`src/rtl/b16fp_pkg.sv`:
```
// Shared bfloat16 definitions for the MAC datapath arithmetic blocks.
// Field widths, special encodings, operand classes and divider states.
package b16fp_pkg;

    localparam int EXP_W  = 8;
    localparam int FRAC_W = 7;
    localparam int BIAS   = 127;

    localparam logic [15:0] QNAN    = 16'h7FC0;
    localparam logic [15:0] POS_INF = 16'h7F80;
    localparam logic [15:0] NEG_INF = 16'hFF80;

    typedef enum logic [1:0] {
        CLS_ZERO,
        CLS_NORM,
        CLS_INF,
        CLS_NAN
    } fpcls_e;

    typedef enum logic [1:0] {
        IDLE,
        CALC,
        ROUND,
        OUT
    } div_state_e;

    // Denormals flush to zero, so a zero exponent is always zero.
    function automatic fpcls_e fp_class(
        input logic [EXP_W-1:0]  e,
        input logic [FRAC_W-1:0] f
    );
        fpcls_e c;
        if (e == '0)
            c = CLS_ZERO;
        else if (e != '1)
            c = CLS_NORM;
        else if (f == '0)
            c = CLS_INF;
        else
            c = CLS_NAN;
        return c;
    endfunction

endpackage

```
`src/rtl/b16fp_rne_round.sv`:
```
// Round-to-nearest-even and exponent saturation for bfloat16 results.
// Shared by the divider and the multiplier.
module b16fp_rne_round
    import b16fp_pkg::*;
(
    input  logic              sign,
    input  logic [6:0]        mant,
    input  logic              guard,
    input  logic              sticky,
    input  logic signed [9:0] exp_in,
    output logic [15:0]       result
);

    logic              inc;
    logic [7:0]        sum;
    logic signed [9:0] exp_r;

    // Round, carry a mantissa wrap into the exponent, then saturate.
    always_comb begin
        inc   = guard & (sticky | mant[0]);
        sum   = {1'b0, mant} + {7'b0, inc};
        exp_r = exp_in + $signed({9'b0, sum[7]});
        if (exp_r >= 10'sd255)
            result = sign ? NEG_INF : POS_INF;
        else if (exp_r <= 10'sd0)
            result = {sign, 15'h0};
        else
            result = {sign, exp_r[7:0], sum[6:0]};
    end

endmodule

```
`src/rtl/b16fpdiv.sv`:
```
// Sequential bfloat16 divider: Result = oprA / oprB.
// Restoring 10-step significand division, then one RNE round cycle.
module b16fpdiv
    import b16fp_pkg::*;
(
    input  logic        clk,
    input  logic        rst_n,
    input  logic        in_valid,
    output logic        in_ready,
    input  logic [15:0] oprA,
    input  logic [15:0] oprB,
    output logic        out_valid,
    input  logic        out_ready,
    output logic [15:0] Result
);

    div_state_e state, state_nx;

    logic [9:0]        q;
    logic [8:0]        rem;
    logic [8:0]        rem_nx;
    logic [7:0]        mb;
    logic signed [9:0] ex;
    logic              sgn;
    logic [3:0]        cnt;
    logic [15:0]       res;

    fpcls_e            ca, cb;
    logic              sgn_in;
    logic              special;
    logic [15:0]       spec_res;
    logic              ge;

    logic [6:0]        rmant;
    logic              rguard, rsticky;
    logic signed [9:0] rexp;
    logic [15:0]       rres;

    assign in_ready  = (state == IDLE);
    assign out_valid = (state == OUT);
    assign Result    = res;

    // Classify the operands presented on the input and pick any special result.
    always_comb begin
        ca       = fp_class(oprA[14:7], oprA[6:0]);
        cb       = fp_class(oprB[14:7], oprB[6:0]);
        sgn_in   = oprA[15] ^ oprB[15];
        special  = 1'b1;
        spec_res = QNAN;
        if (ca == CLS_NAN || cb == CLS_NAN ||
            (ca == CLS_ZERO && cb == CLS_ZERO) ||
            (ca == CLS_INF && cb == CLS_INF))
            spec_res = QNAN;
        else if (cb == CLS_ZERO || ca == CLS_INF)
            spec_res = sgn_in ? NEG_INF : POS_INF;
        else if (ca == CLS_ZERO || cb == CLS_INF)
            spec_res = {sgn_in, 15'h0};
        else
            special = 1'b0;
    end

    // One restoring step; the remainder stays below 2*mB so 9 bits suffice.
    always_comb begin
        ge     = (rem >= {1'b0, mb});
        rem_nx = (ge ? rem - {1'b0, mb} : rem) << 1;
    end

    // Pick mantissa, guard and sticky depending on whether q >= 1.
    always_comb begin
        if (q[9]) begin
            rmant   = q[8:2];
            rguard  = q[1];
            rsticky = q[0] | (|rem);
            rexp    = ex;
        end else begin
            rmant   = q[7:1];
            rguard  = q[0];
            rsticky = |rem;
            rexp    = ex - 10'sd1;
        end
    end

    b16fp_rne_round u_round (
        .sign   (sgn),
        .mant   (rmant),
        .guard  (rguard),
        .sticky (rsticky),
        .exp_in (rexp),
        .result (rres)
    );

    // State register.
    always_ff @(posedge clk or negedge rst_n) begin
        if (!rst_n)
            state <= IDLE;
        else
            state <= state_nx;
    end

    // Next-state decode.
    always_comb begin
        state_nx = state;
        unique case (state)
            IDLE:  if (in_valid) state_nx = special ? OUT : CALC;
            CALC:  if (cnt == 4'd9) state_nx = ROUND;
            ROUND: state_nx = OUT;
            OUT:   if (out_ready) state_nx = IDLE;
        endcase
    end

    // Operand capture, division steps and result register.
    always_ff @(posedge clk or negedge rst_n) begin
        if (!rst_n) begin
            q   <= '0;
            rem <= '0;
            mb  <= '0;
            ex  <= '0;
            sgn <= 1'b0;
            cnt <= '0;
            res <= '0;
        end else begin
            unique case (state)
                IDLE: begin
                    if (in_valid && special) begin
                        res <= spec_res;
                    end else if (in_valid) begin
                        rem <= {2'b01, oprA[6:0]};
                        mb  <= {1'b1, oprB[6:0]};
                        q   <= '0;
                        cnt <= '0;
                        sgn <= sgn_in;
                        ex  <= $signed({2'b0, oprA[14:7]})
                             - $signed({2'b0, oprB[14:7]})
                             + 10'(BIAS);
                    end
                end
                CALC: begin
                    q   <= {q[8:0], ge};
                    rem <= rem_nx;
                    cnt <= cnt + 4'd1;
                end
                ROUND: res <= rres;
                OUT: ;
            endcase
        end
    end

endmodule

```
`config.mk`:
```
export PLATFORM = asap7
export DESIGN_NAME = b16fpdiv
export DESIGN_NICKNAME = d
export VERILOG_FILES = /design/src/rtl/b16fp_pkg.sv /design/src/rtl/b16fp_rne_round.sv /design/src/rtl/b16fpdiv.sv
export SDC_FILE = /design/constraint.sdc
export NUM_CORES = 1
export LEC_CHECK = 0
export BUFFER_PORTS_ARGS = -buffer_cell BUFx4_ASAP7_75t_R
export CORE_ASPECT_RATIO = 1.25
export CORE_MARGIN = 1
export CORE_UTILIZATION = 30
export CORNER = TC
export CTS_CLUSTER_DIAMETER = 50
export DETAILED_ROUTE_END_ITERATION = 10
export HOLD_SLACK_MARGIN = 15.0
export PLACE_DENSITY = 0.53
export SYNTH_ARGS = -nofsm -noshare
export SYNTH_HDL_FRONTEND = slang
export SYNTH_SLANG_ARGS = --single-unit
export TNS_END_PERCENT = 50
```
`constraint.sdc`:
```
# times in ps, capacitances in fF
create_clock -name clk -period 690 [get_ports clk]
set_input_delay 138 -clock clk [delete_from_list [all_inputs] [get_ports clk]]
set_output_delay 138 -clock clk [all_outputs]
set_load 2 [all_outputs]
```
== Word-level counts from Yosys, hierarchy flattened ==
Index checks and enable logic that the tools add are counted.
Widths: inputs -> output; s select.

* Logic and storage cells: 97
* Output and inout port bits: 18
* Bits in registers: 60

* Add/sub/neg operators: 7
* $lt $le $gt $ge: 3
* Eq/ne operators: 15
* Bitwise gates (word level): 5
* Multiplexer cells: 37
* Reductions and logical operators: 22

{| class="wikitable"
|+ Operators by type and width
! operator !! number
|-
| $mux 16 || 7
|-
| $pmux 16 s2 || 1
|-
| $mux 10 || 3
|-
| $pmux 10 s2 || 1
|-
| $mux 9 || 2
|-
| $pmux 9 s2 || 1
|-
| $logic_not 8->1 || 2
|-
| $mux 2 || 8
|-
| $ne 8x8->1 const B || 2
|-
| $mux 15 || 1
|-
| $logic_not 7->1 || 2
|-
| $eq 2x2->1 const B || 6
|-
| $add 10x2->10 || 1
|-
| $add 9x8->10 const B || 1
|-
| $ge 10x9->1 const B || 1
|-
| $le 10x1->1 const B || 1
|-
| $sub 10x2->10 const B || 1
|-
| $ge 9x8->1 || 1
|-
| $reduce_and 3->1 || 3
|-
| $reduce_or 9->1 || 1
|-
| $sub 8x8->9 || 1
|-
| $add 7x1->8 || 1
|-
| $mux 4 || 2
|-
| $mux 8 || 1
|-
| other kinds (19) || 38
|}

== Logic depth before layout (Yosys ltp) ==
Gate-level depths: netlist of run 1.

* Word-level depth: 12
* Gate-level depth with buffers: 17
* Gate-level depth less buffers: 16

== Cells and area by module ==
From an unflattened synthesis of run 1, not the netlist that was laid out.

* Cell total of the unflattened synthesis: 533
* Area total of the unflattened synthesis: 71.063 um^2

{| class="wikitable"
|+ By module, submodules not included
! module !! times used !! area an instance (um^2) !! cells each
|-
| b16fpdiv || 1 || 62.432 || 462
|-
| b16fp_rne_round || 1 || 8.631 || 71
|}

== Worst setup path after synthesis of run 1 ==
OpenSTA, ideal clock, no wires.

* Path type: input to register
* Start: in oprA[7]
* End: reg ex[8]
* Stages: 16
* Path slack: 152.1 ps
* Setup time: 18.9 ps
* Path buffers: 0
* Arrival time: 519.1 ps
* Cell sequence: INVx1 OA211x2 AO21x1 FAx1 INVx1 FAx1 FAx1 INVx1 FAx1 INVx1 FAx1 INVx1 FAx1 OR2x2 XNOR2x2 OA21x2

* Longest elaborated chain between the ends: 11
* Elaborated cells between the ends (all ways): 22

{| class="wikitable"
|+ Ends and longest elaborated chain
! element !! line !! source
|-
| from (decl) || b16fpdiv.sv:10 || <nowiki>input logic [15:0] oprA,</nowiki>
|-
| parallel branches: the longest is 11 deep, another holds $add 9x8->10 || - ||
|-
| to (signal assigned) || b16fpdiv.sv:132 || <nowiki>ex <= $signed({2'b0, oprA[14:7]})</nowiki>
|-
| to (decl) || b16fpdiv.sv:23 || <nowiki>logic signed [9:0] ex;</nowiki>
|}

Parallel ways; which one is timed is not known.
A chain may end at the register's enable or synchronous reset.

== Worst setup path in the final report of run 1 ==
Same ends and word-level chain as after synthesis.

==> impl_results.md, run 1 <==
* Status: completed
* RD Place Congestion at 0.519
* Cell Area, Placed at 74.2 um2
* GRT Util Overall at under 10%
* Residual DRC count at 0
* Average wire per standard cell at 1.83 um
* Largest net degree at the start of global routing at 61
* Crit. End Element: register
* Pre-antenna DRT Iters at 3
* Clock latency on the worst-skew pair at 61 ps
* Diodes inserted at 0
* Clock buffer depth at 2
* I/O pin count at 54
* Post-layout instance area at 75.9 um2
* CTS Hold Bufs at 0
* CP Data Arrival Time at 562 ps
* Area of the core at 212 um2
* Seq/Total Area, Yosys at between 30% and 40%
* Die Wd at 15.1 um
* Clock Sinks at 60
* FILL cells at about 1.1k
* Fraction of layout cells with a size suffix above 1 at 29.0%
* Mapped Cells at 478
* Placed cells at 686
* Crit Path Max Fanout at 4
* Max IR drop VDD at 2.16 mV
* Synthesized area at 64.6 um2
* Slew margin rel. at 42.4%
* Worst Tran Pin Value at 184 ps
* TritonCTS clock tree: built
* CTS HTree Levels at 3
* Final wirelength at 1280 um
* Critical path type: in -> reg
* First-pass GRT wire length at approximately 2100 um
* Slew Viols, Final at 0
* Clock-pin slew of the registers on the worst-case setup and hold paths at 20 ps
* Die Height at 18.4 um
* Hold Fails Final Rpt at 0
* Fmax at 1.92 GHz
* Final Setup Violations at 0
* Nets at 623
* Worst setup SP type: input port
* Synthesized area per cell at 0.135 um2
* Total CTS buffers at 9
* DP Worst Slack at 104 ps
* Max Cap Viol at 0
* Total Power Consumption at 710 uW
* DP HPWL at 999 um
* Synth Register Bits at 60
* Clock Skew at 4.07 ps
* Total setup buffers inserted after CTS at 0
* Commonest non-fill, non-tap cells in the layout: BUFx4, INVx1, DFFASRHQNx1, TIEHIx1, AO21x1
* Leakage power at 0.0521 uW
* Rows at 60
* Final Cycle Share at around three quarters
* Commonest non-fill, non-tap cell in the layout: BUFx4
* Via count at between 4k and 5k
* Unrepaired setup endpoints after global routing: false
* Setup TNS at 0 ps
* Netlist cell types at 38
* Hold Crit Class: reg -> reg
* Worst Setup Slack, final at 169 ps
* Non-filler cells, final at 702
* Die area at 279 um2
* Area grow syn2layout at 17.5%
* Grt ovf at 0
* Drt initial violations at 84
* PwrDens at 9350 nW/um2
* Number of global-route vias before repair at 4374
* Initial core utilization at 30.5%
* ANT nets after route at 0
* IO Port Bufs at 53
* WP data required at 731 ps
* Vias per std cell at 6.36
* CTS resizes at 0
* YS warnings at 1
* Root cell of the clock tree: BUFx4
* Tmin final at ~520 ps
-- report_power, final --
group          leakage [uW]  internal, uW  switching, uW
Clock               0.00220          45.8           36.3
Combinational        0.0398           208            197
Sequential           0.0102           161           62.4
-- cell usage after synthesis, drive strengths merged --
master / n / area (um2)
AOI21: 16 / 1.87
OAI21: 16 / 1.87
AO21: 41 / 3.59
AO221: 2 / 0.292
AND2: 23 / 2.07
AOI22: 3 / 0.437
OA22: 2 / 0.292
OAI22: 1 / 0.146
OR4: 10 / 1.02
NAND3: 2 / 0.321
FA: 10 / 2.04
OR2: 4 / 0.350
AND5: 4 / 0.642
XOR2: 8 / 1.28
NOR2: 24 / 2.10
AOI211: 4 / 0.700
AND4: 12 / 1.22
XNOR2: 28 / 4.49
TIEHI: 1 / 0.0437
OA21: 11 / 1.12
BUF: 25 / 2.06
NAND2: 28 / 2.51
DFFASRHQN: 60 / 22.7
OA211: 14 / 1.63
OR3: 25 / 2.19
AO32: 7 / 0.816
MAJ: 6 / 0.787
AOI221: 6 / 1.22
INV: 62 / 2.73
AO22: 1 / 0.131
AND3: 22 / 1.92
-- stage by stage --
stage / utilization [%] / hold slack (ps)
global placement: 35.0 / 58.1
CTS: 35.9 / 58.1
finish: 35.9 / 57.8
global route: 35.9 / 60.8
detailed placement: 35.0 / 58.5
floorplan: - / 55.8
-- area by class of cell --
class	instances	area [um2]	share of cell area [%]
multi-input combinational	330	37.1	48.8
sequential	60	22.7	29.9
timing repair buffer	54	5.50	7.24
tap	120	3.50	4.61
inverter	62	2.73	3.59
tie	60	2.62	3.46
clock buffer	16	1.79	2.36
-- state kept, by name (all words and copies together), names as in the netlist --
signal	cells
rem	9
q	10
sgn	1
ex	10
Result	16
cnt	4
mb	8
state	2
-- worst paths after layout --
kind	slack [ps]	to	start	cells past startpoint
setup reg to reg	170	Result[3]	q[9]	8
hold reg to reg	58	Result[15]	Result[15]	1
min in group asynchronous	96	rem[6]	rst_n	1
hold / removal	58	Result[15]	Result[15]	1
max in group asynchronous	544	Result[14]	rst_n	1
setup / recovery	169	ex[8]	oprA[7]	17
-- worst max-delay path, cell delays in order --
cell	delay (ps)
BUFx4	22
INVx1	12
OA211x2	36
AO21x1	26
FAx1	21
INVx1	17
FAx1	30
FAx1	25
INVx1	18
FAx1	19
INVx1	17
FAx1	19
INVx1	17
FAx1	57
OR2x2	35
XNOR2x2	29
OA21x2	20
-- logic make-up (layout without fill, tap and decap cells) --
group | Yosys count | count (layout) | synth area share [%]
xor+xnor | 36 | 36 | 8.93
compound gates | 124 | 124 | 21.8
buf+inv | 87 | 132 | 7.40
other cells | 1 | 60 | 0.0677
fa+ha+maj | 16 | 16 | 4.38
simple gates | 154 | 154 | 22.2
flops | 60 | 60 | 35.2
-- per-layer routing --
layer | wire length, um | track usage, %
M4 | 70 | 1.45
M7 | 0 | 0
M2 | 525 | 13.2
M5 | 30 | 1.64
M6 | 0 | 0
M3 | 658 | 11.9
(Power assumes the default switching activity.)
==> run 2, diff against run 1 <==
--- a/config.mk
+++ b/config.mk
@@ -5,6 +5,7 @@
 export SDC_FILE = /design/constraint.sdc
 export NUM_CORES = 1
 export LEC_CHECK = 0
+export ABC_AREA = 1
 export BUFFER_PORTS_ARGS = -buffer_cell BUFx4_ASAP7_75t_R
 export CORE_ASPECT_RATIO = 1.25
 export CORE_MARGIN = 1
@@ -13,7 +14,7 @@
 export CTS_CLUSTER_DIAMETER = 50
 export DETAILED_ROUTE_END_ITERATION = 10
 export HOLD_SLACK_MARGIN = 15.0
-export PLACE_DENSITY = 0.53
+export PLACE_DENSITY = 0.55
 export SYNTH_ARGS = -nofsm -noshare
 export SYNTH_HDL_FRONTEND = slang
 export SYNTH_SLANG_ARGS = --single-unit
==> constraint.sdc (replaced) <==
# times in ps, capacitances in fF
create_clock -name clk -period 440 [get_ports clk]
set_input_delay 88 -clock clk [delete_from_list [all_inputs] [get_ports clk]]
set_output_delay 88 -clock clk [all_outputs]
set_load 2 [all_outputs]
==> run 2 against run 1 <==
  * Sequential cell count unchanged
  * Utilization grew 2.7 points
  * Cell count rose by 16%
  * Highest routed layer unchanged
  * Die area up 2.6%
  * Combinational power rose by 97%
  * Non-clock buffer count grew 56
  * Cell area is 11% higher
  * Worst hold slack got worse by 9.7 ps
  * Clock-buffer cell count shrank 1
  * Clock power increased by 61%
  * Register-to-register slack got worse by 170 ps
==> impl_results.md, run 2 <==
* Total CTS buffers at 9 (unchanged)
* YS warnings at 1 (unchanged)
* Hold Fails Final Rpt at 0 (unchanged)
* Nets at 732 (+17%)
* Die Height at 18.7 um (+1.3%)
* Largest cells by area after synthesis: DFFASRHQNx1, NAND2x1, NOR2x1, INVx1, XOR2x2
* Clock latency on the worst-skew pair at 62 ps (about the same)
* DP HPWL at 1020 um (+2.1%)
* M4 WL at 81 um (+16%)
* Drt initial violations at 56 (-33%)
* IO Port Bufs at 53 (unchanged)
* Worst path buffer plus inverter count at 2 (-4)
* Clock Sinks at 60 (unchanged)
* Critical path's slowest cell: DFFASRHQNx1
* FILL cells at 1092 (-1.6%)
* Rows at 61 (+1.7%)
* RD Place Congestion at 0.516 (-0.41%)
* Vias per std cell at 5.68 (-11%)
* Int Power at 701 uW (+69%)
* Clock-pin slew of the registers on the worst-case setup and hold paths at 21 ps (about the same)
* WP data required at 484 ps (-247 ps)
* Peak per-stage delay on the critical path at 62 ps (+6 ps)
* Area leader, netlist: DFFASRHQNx1
* DR top layer: M5
* Final Cycle Share at 99.8%
* Unrepaired setup endpoints after global routing: true
* Slew margin rel. at 53.0% (+11 points)
* Synth Register Bits at 60 (unchanged)
* Pre-antenna DRT Iters at 2 (-1)
* Seq/Total Area, Yosys at 34.2% (-1.0 points)
* First-pass GRT wire length at 2080 um (-2.0%)
* Most common cell in the netlist: INVx1
* Area of the core at 219 um2 (+3.3%)
* Mapped Cells at 519 (+8.6%)
* Switching pwr at 537 uW (+82%)
* Largest net degree at the start of global routing at 61 (unchanged)
* Leakage power at 0.0626 uW (+20%)
* CP cell instances: INVx1, NOR2x1, FAx1, INVx1, FAx1, OA21x2, AO21x1, AND2x2, OA22x2, FAx1, AND2x2, NOR2x2, AO221x1, NAND2x1, OA21x2
* Comb power frac at 64.5% (+7.5 points)
* Setup TNS at 0 ps (unchanged)
* Fraction of layout cells with a size suffix above 1 at 31.2% (+2.1 points)
* Grt ovf at 0 (unchanged)
* Clock Skew at 4.11 ps (+0.0433 ps)
* I/O pin count at 54 (unchanged)
* Crit. End Element: register
* Final wirelength at 1240 um (-3.4%)
* Number of flip-flops in the largest register at 16 (unchanged)
* Flop pwr share at 24.9% (-6.5 points)
* Most frequent cell on the critical path: FAx1
* Die area at 286 um2 (+2.6%)
* Residual DRC count at 0 (unchanged)
* Commonest non-fill, non-tap cells in the layout: INVx1, DFFASRHQNx1, TIEHIx1, NAND2x1, BUFx4
* Number of global-route vias before repair at 4560 (+4.3%)
* Commonest non-fill, non-tap cell in the layout: INVx1
* Slew Viols, Final at 0 (unchanged)
* Max Cap Viol at 0 (unchanged)
* Crit Path Max Fanout at 6 (+2)
* TritonCTS clock tree: built
* M3 Wirelength at 660 um (+0.30%)
* Sequential standard cell area at 22.7 um2 (unchanged)
* Worst Tran Pin Value at 150 ps (-34.1 ps)
* CP Data Arrival Time at 483 ps (-79 ps)
* Via count at 4616 (+3.4%)
* Ys async rst share at 100% (unchanged)
* Post-layout instance area at 84.4 um2 (+11%)
* Multi-input gate area at 38.3 um2 (+3.3%)
* Diodes inserted at 0 (unchanged)
* Clock power frac at 10.7% (-0.9 points)
* Synth top area share at 34.2% (-1.0 points)
* Hold Crit Class: in -> async
* Final Setup Violations at 0 (unchanged)
* Fraction of power spent switching nets at 43.4% (+1.8 points)
* GRT Util Overall at 5.65% (-0.13 points)
* DRT M2 WL at 466 um (-11%)
* Max IR drop VDD at 2.72 mV (+26%)
* Root cell of the clock tree: BUFx4
* Clock buffer depth at 2 (unchanged)
* Average wire per standard cell at 1.53 um (-16%)
* Initial core utilization at 30.4% (-0.12 points)
* Netlist cell types at 36 (-5.3%)
* CTS HTree Levels at 3 (unchanged)
* Tmin final at 439 ps
* Status: completed
* Critical path type: reg -> reg
* Synthesized area at 66.5 um2 (+3.0%)
* Fmax at 2.28 GHz
* Die Wd at 15.3 um (+1.3%)
* ANT nets after route at 0 (unchanged)
* PwrDens at 14700 nW/um2 (+57%)
* Area grow syn2layout at 26.9%
* Synth Flop Type: DFFASRHQNx1
* Crit path max-delay family: compound AO/OA/AOI/OAI gates
* Synth cell count leaders: INVx1, DFFASRHQNx1, NAND2x1, NOR2x1, AO21x1
* Cell Area, Placed at 82.2 um2 (+11%)
* Synthesized area per cell at 0.128 um2 (-5.2%)
* Worst setup SP type: register
run 2: cells by family after synthesis:
family | Yosys count | synth area share (%)
fa+ha+maj | 11 | 3.26
compound gates | 118 | 20.4
xor+xnor | 29 | 7.01
buf+inv | 113 | 8.50
flops | 60 | 34.2
simple gates | 187 | 26.6
other cells | 1 | 0.0657
run 2: power by group through the flow:
stage                     Combinational (uW)  Sequential, uW  Clock, uW
after floorplan                          634             304          0
after global placement                   790             312          0
after detailed placement                 798             313          0
after CTS                                804             309        134
after global routing                     842             314        140
final                                    798             308        132
run 2: final timing paths:
check                      startpoint    endpoint  slack (ps)  depth (start not counted)
min                             rst_n       mb[5]          48                          1
max reg2reg                    rem[0]      rem[6]         0.9                         15
max                            rem[0]      rem[6]         0.9                         15
min in group clk              oprB[5]       mb[5]          55                          2
min reg2reg                    cnt[3]      cnt[3]          56                          1
max in group asynchronous       rst_n  Result[14]         347                          1
run 2: worst reg2reg max path, stage delays in order (launching register included):
cell	delay (ps)
DFFASRHQNx1	62
INVx1	16
NOR2x1	16
FAx1	19
INVx1	18
FAx1	27
OA21x2	33
AO21x1	24
AND2x2	21
OA22x2	26
FAx1	20
AND2x2	38
NOR2x2	24
AO221x1	40
NAND2x1	13
OA21x2	23
run 2: routing by layer:
metal | vias up | GRT usage, %
M7 | - | 0
M2 | 2542 | 11.7
M6 | 0 | 0
M5 | 0 | 1.72
M3 | 138 | 12.1
M4 | 27 | 1.99
M1 | 1909 | -
run 2: per-stage QoR:
stage               worst slack, ps  cells  total power (uW)  util, %  hold WS [ps]
floorplan                     -49.7    578               938        -          54.8
global route                  -19.9    812              1300     38.6          47.6
CTS                          -0.738    811              1250     38.5          49.9
finish                        0.888    812              1240     38.6          48.0
detailed placement            -98.9    796              1110     37.6          57.2
global placement              -87.2    796              1100     37.6          56.2
run 2: timing repair:
action / 4_1_cts / 5_1_grt
hold buffers: 0 / 0
setup buffers: 0 / 1
gates cloned: 0 / 0
resized for setup: 4 / 2
pin swaps: 8 / 4
endpoints found under the setup margin: 8 / 16
run 2: area by class of cell:
cell class | instances | share of cell area (%)
Timing Repair Buffer | 110 | 12.8
Clock buffer | 15 | 2.16
Multi-Input combinational cell | 345 | 45.3
Tie cell | 60 | 3.11
Inverter | 100 | 5.44
Sequential cell | 60 | 26.9
Tap cell | 122 | 4.21
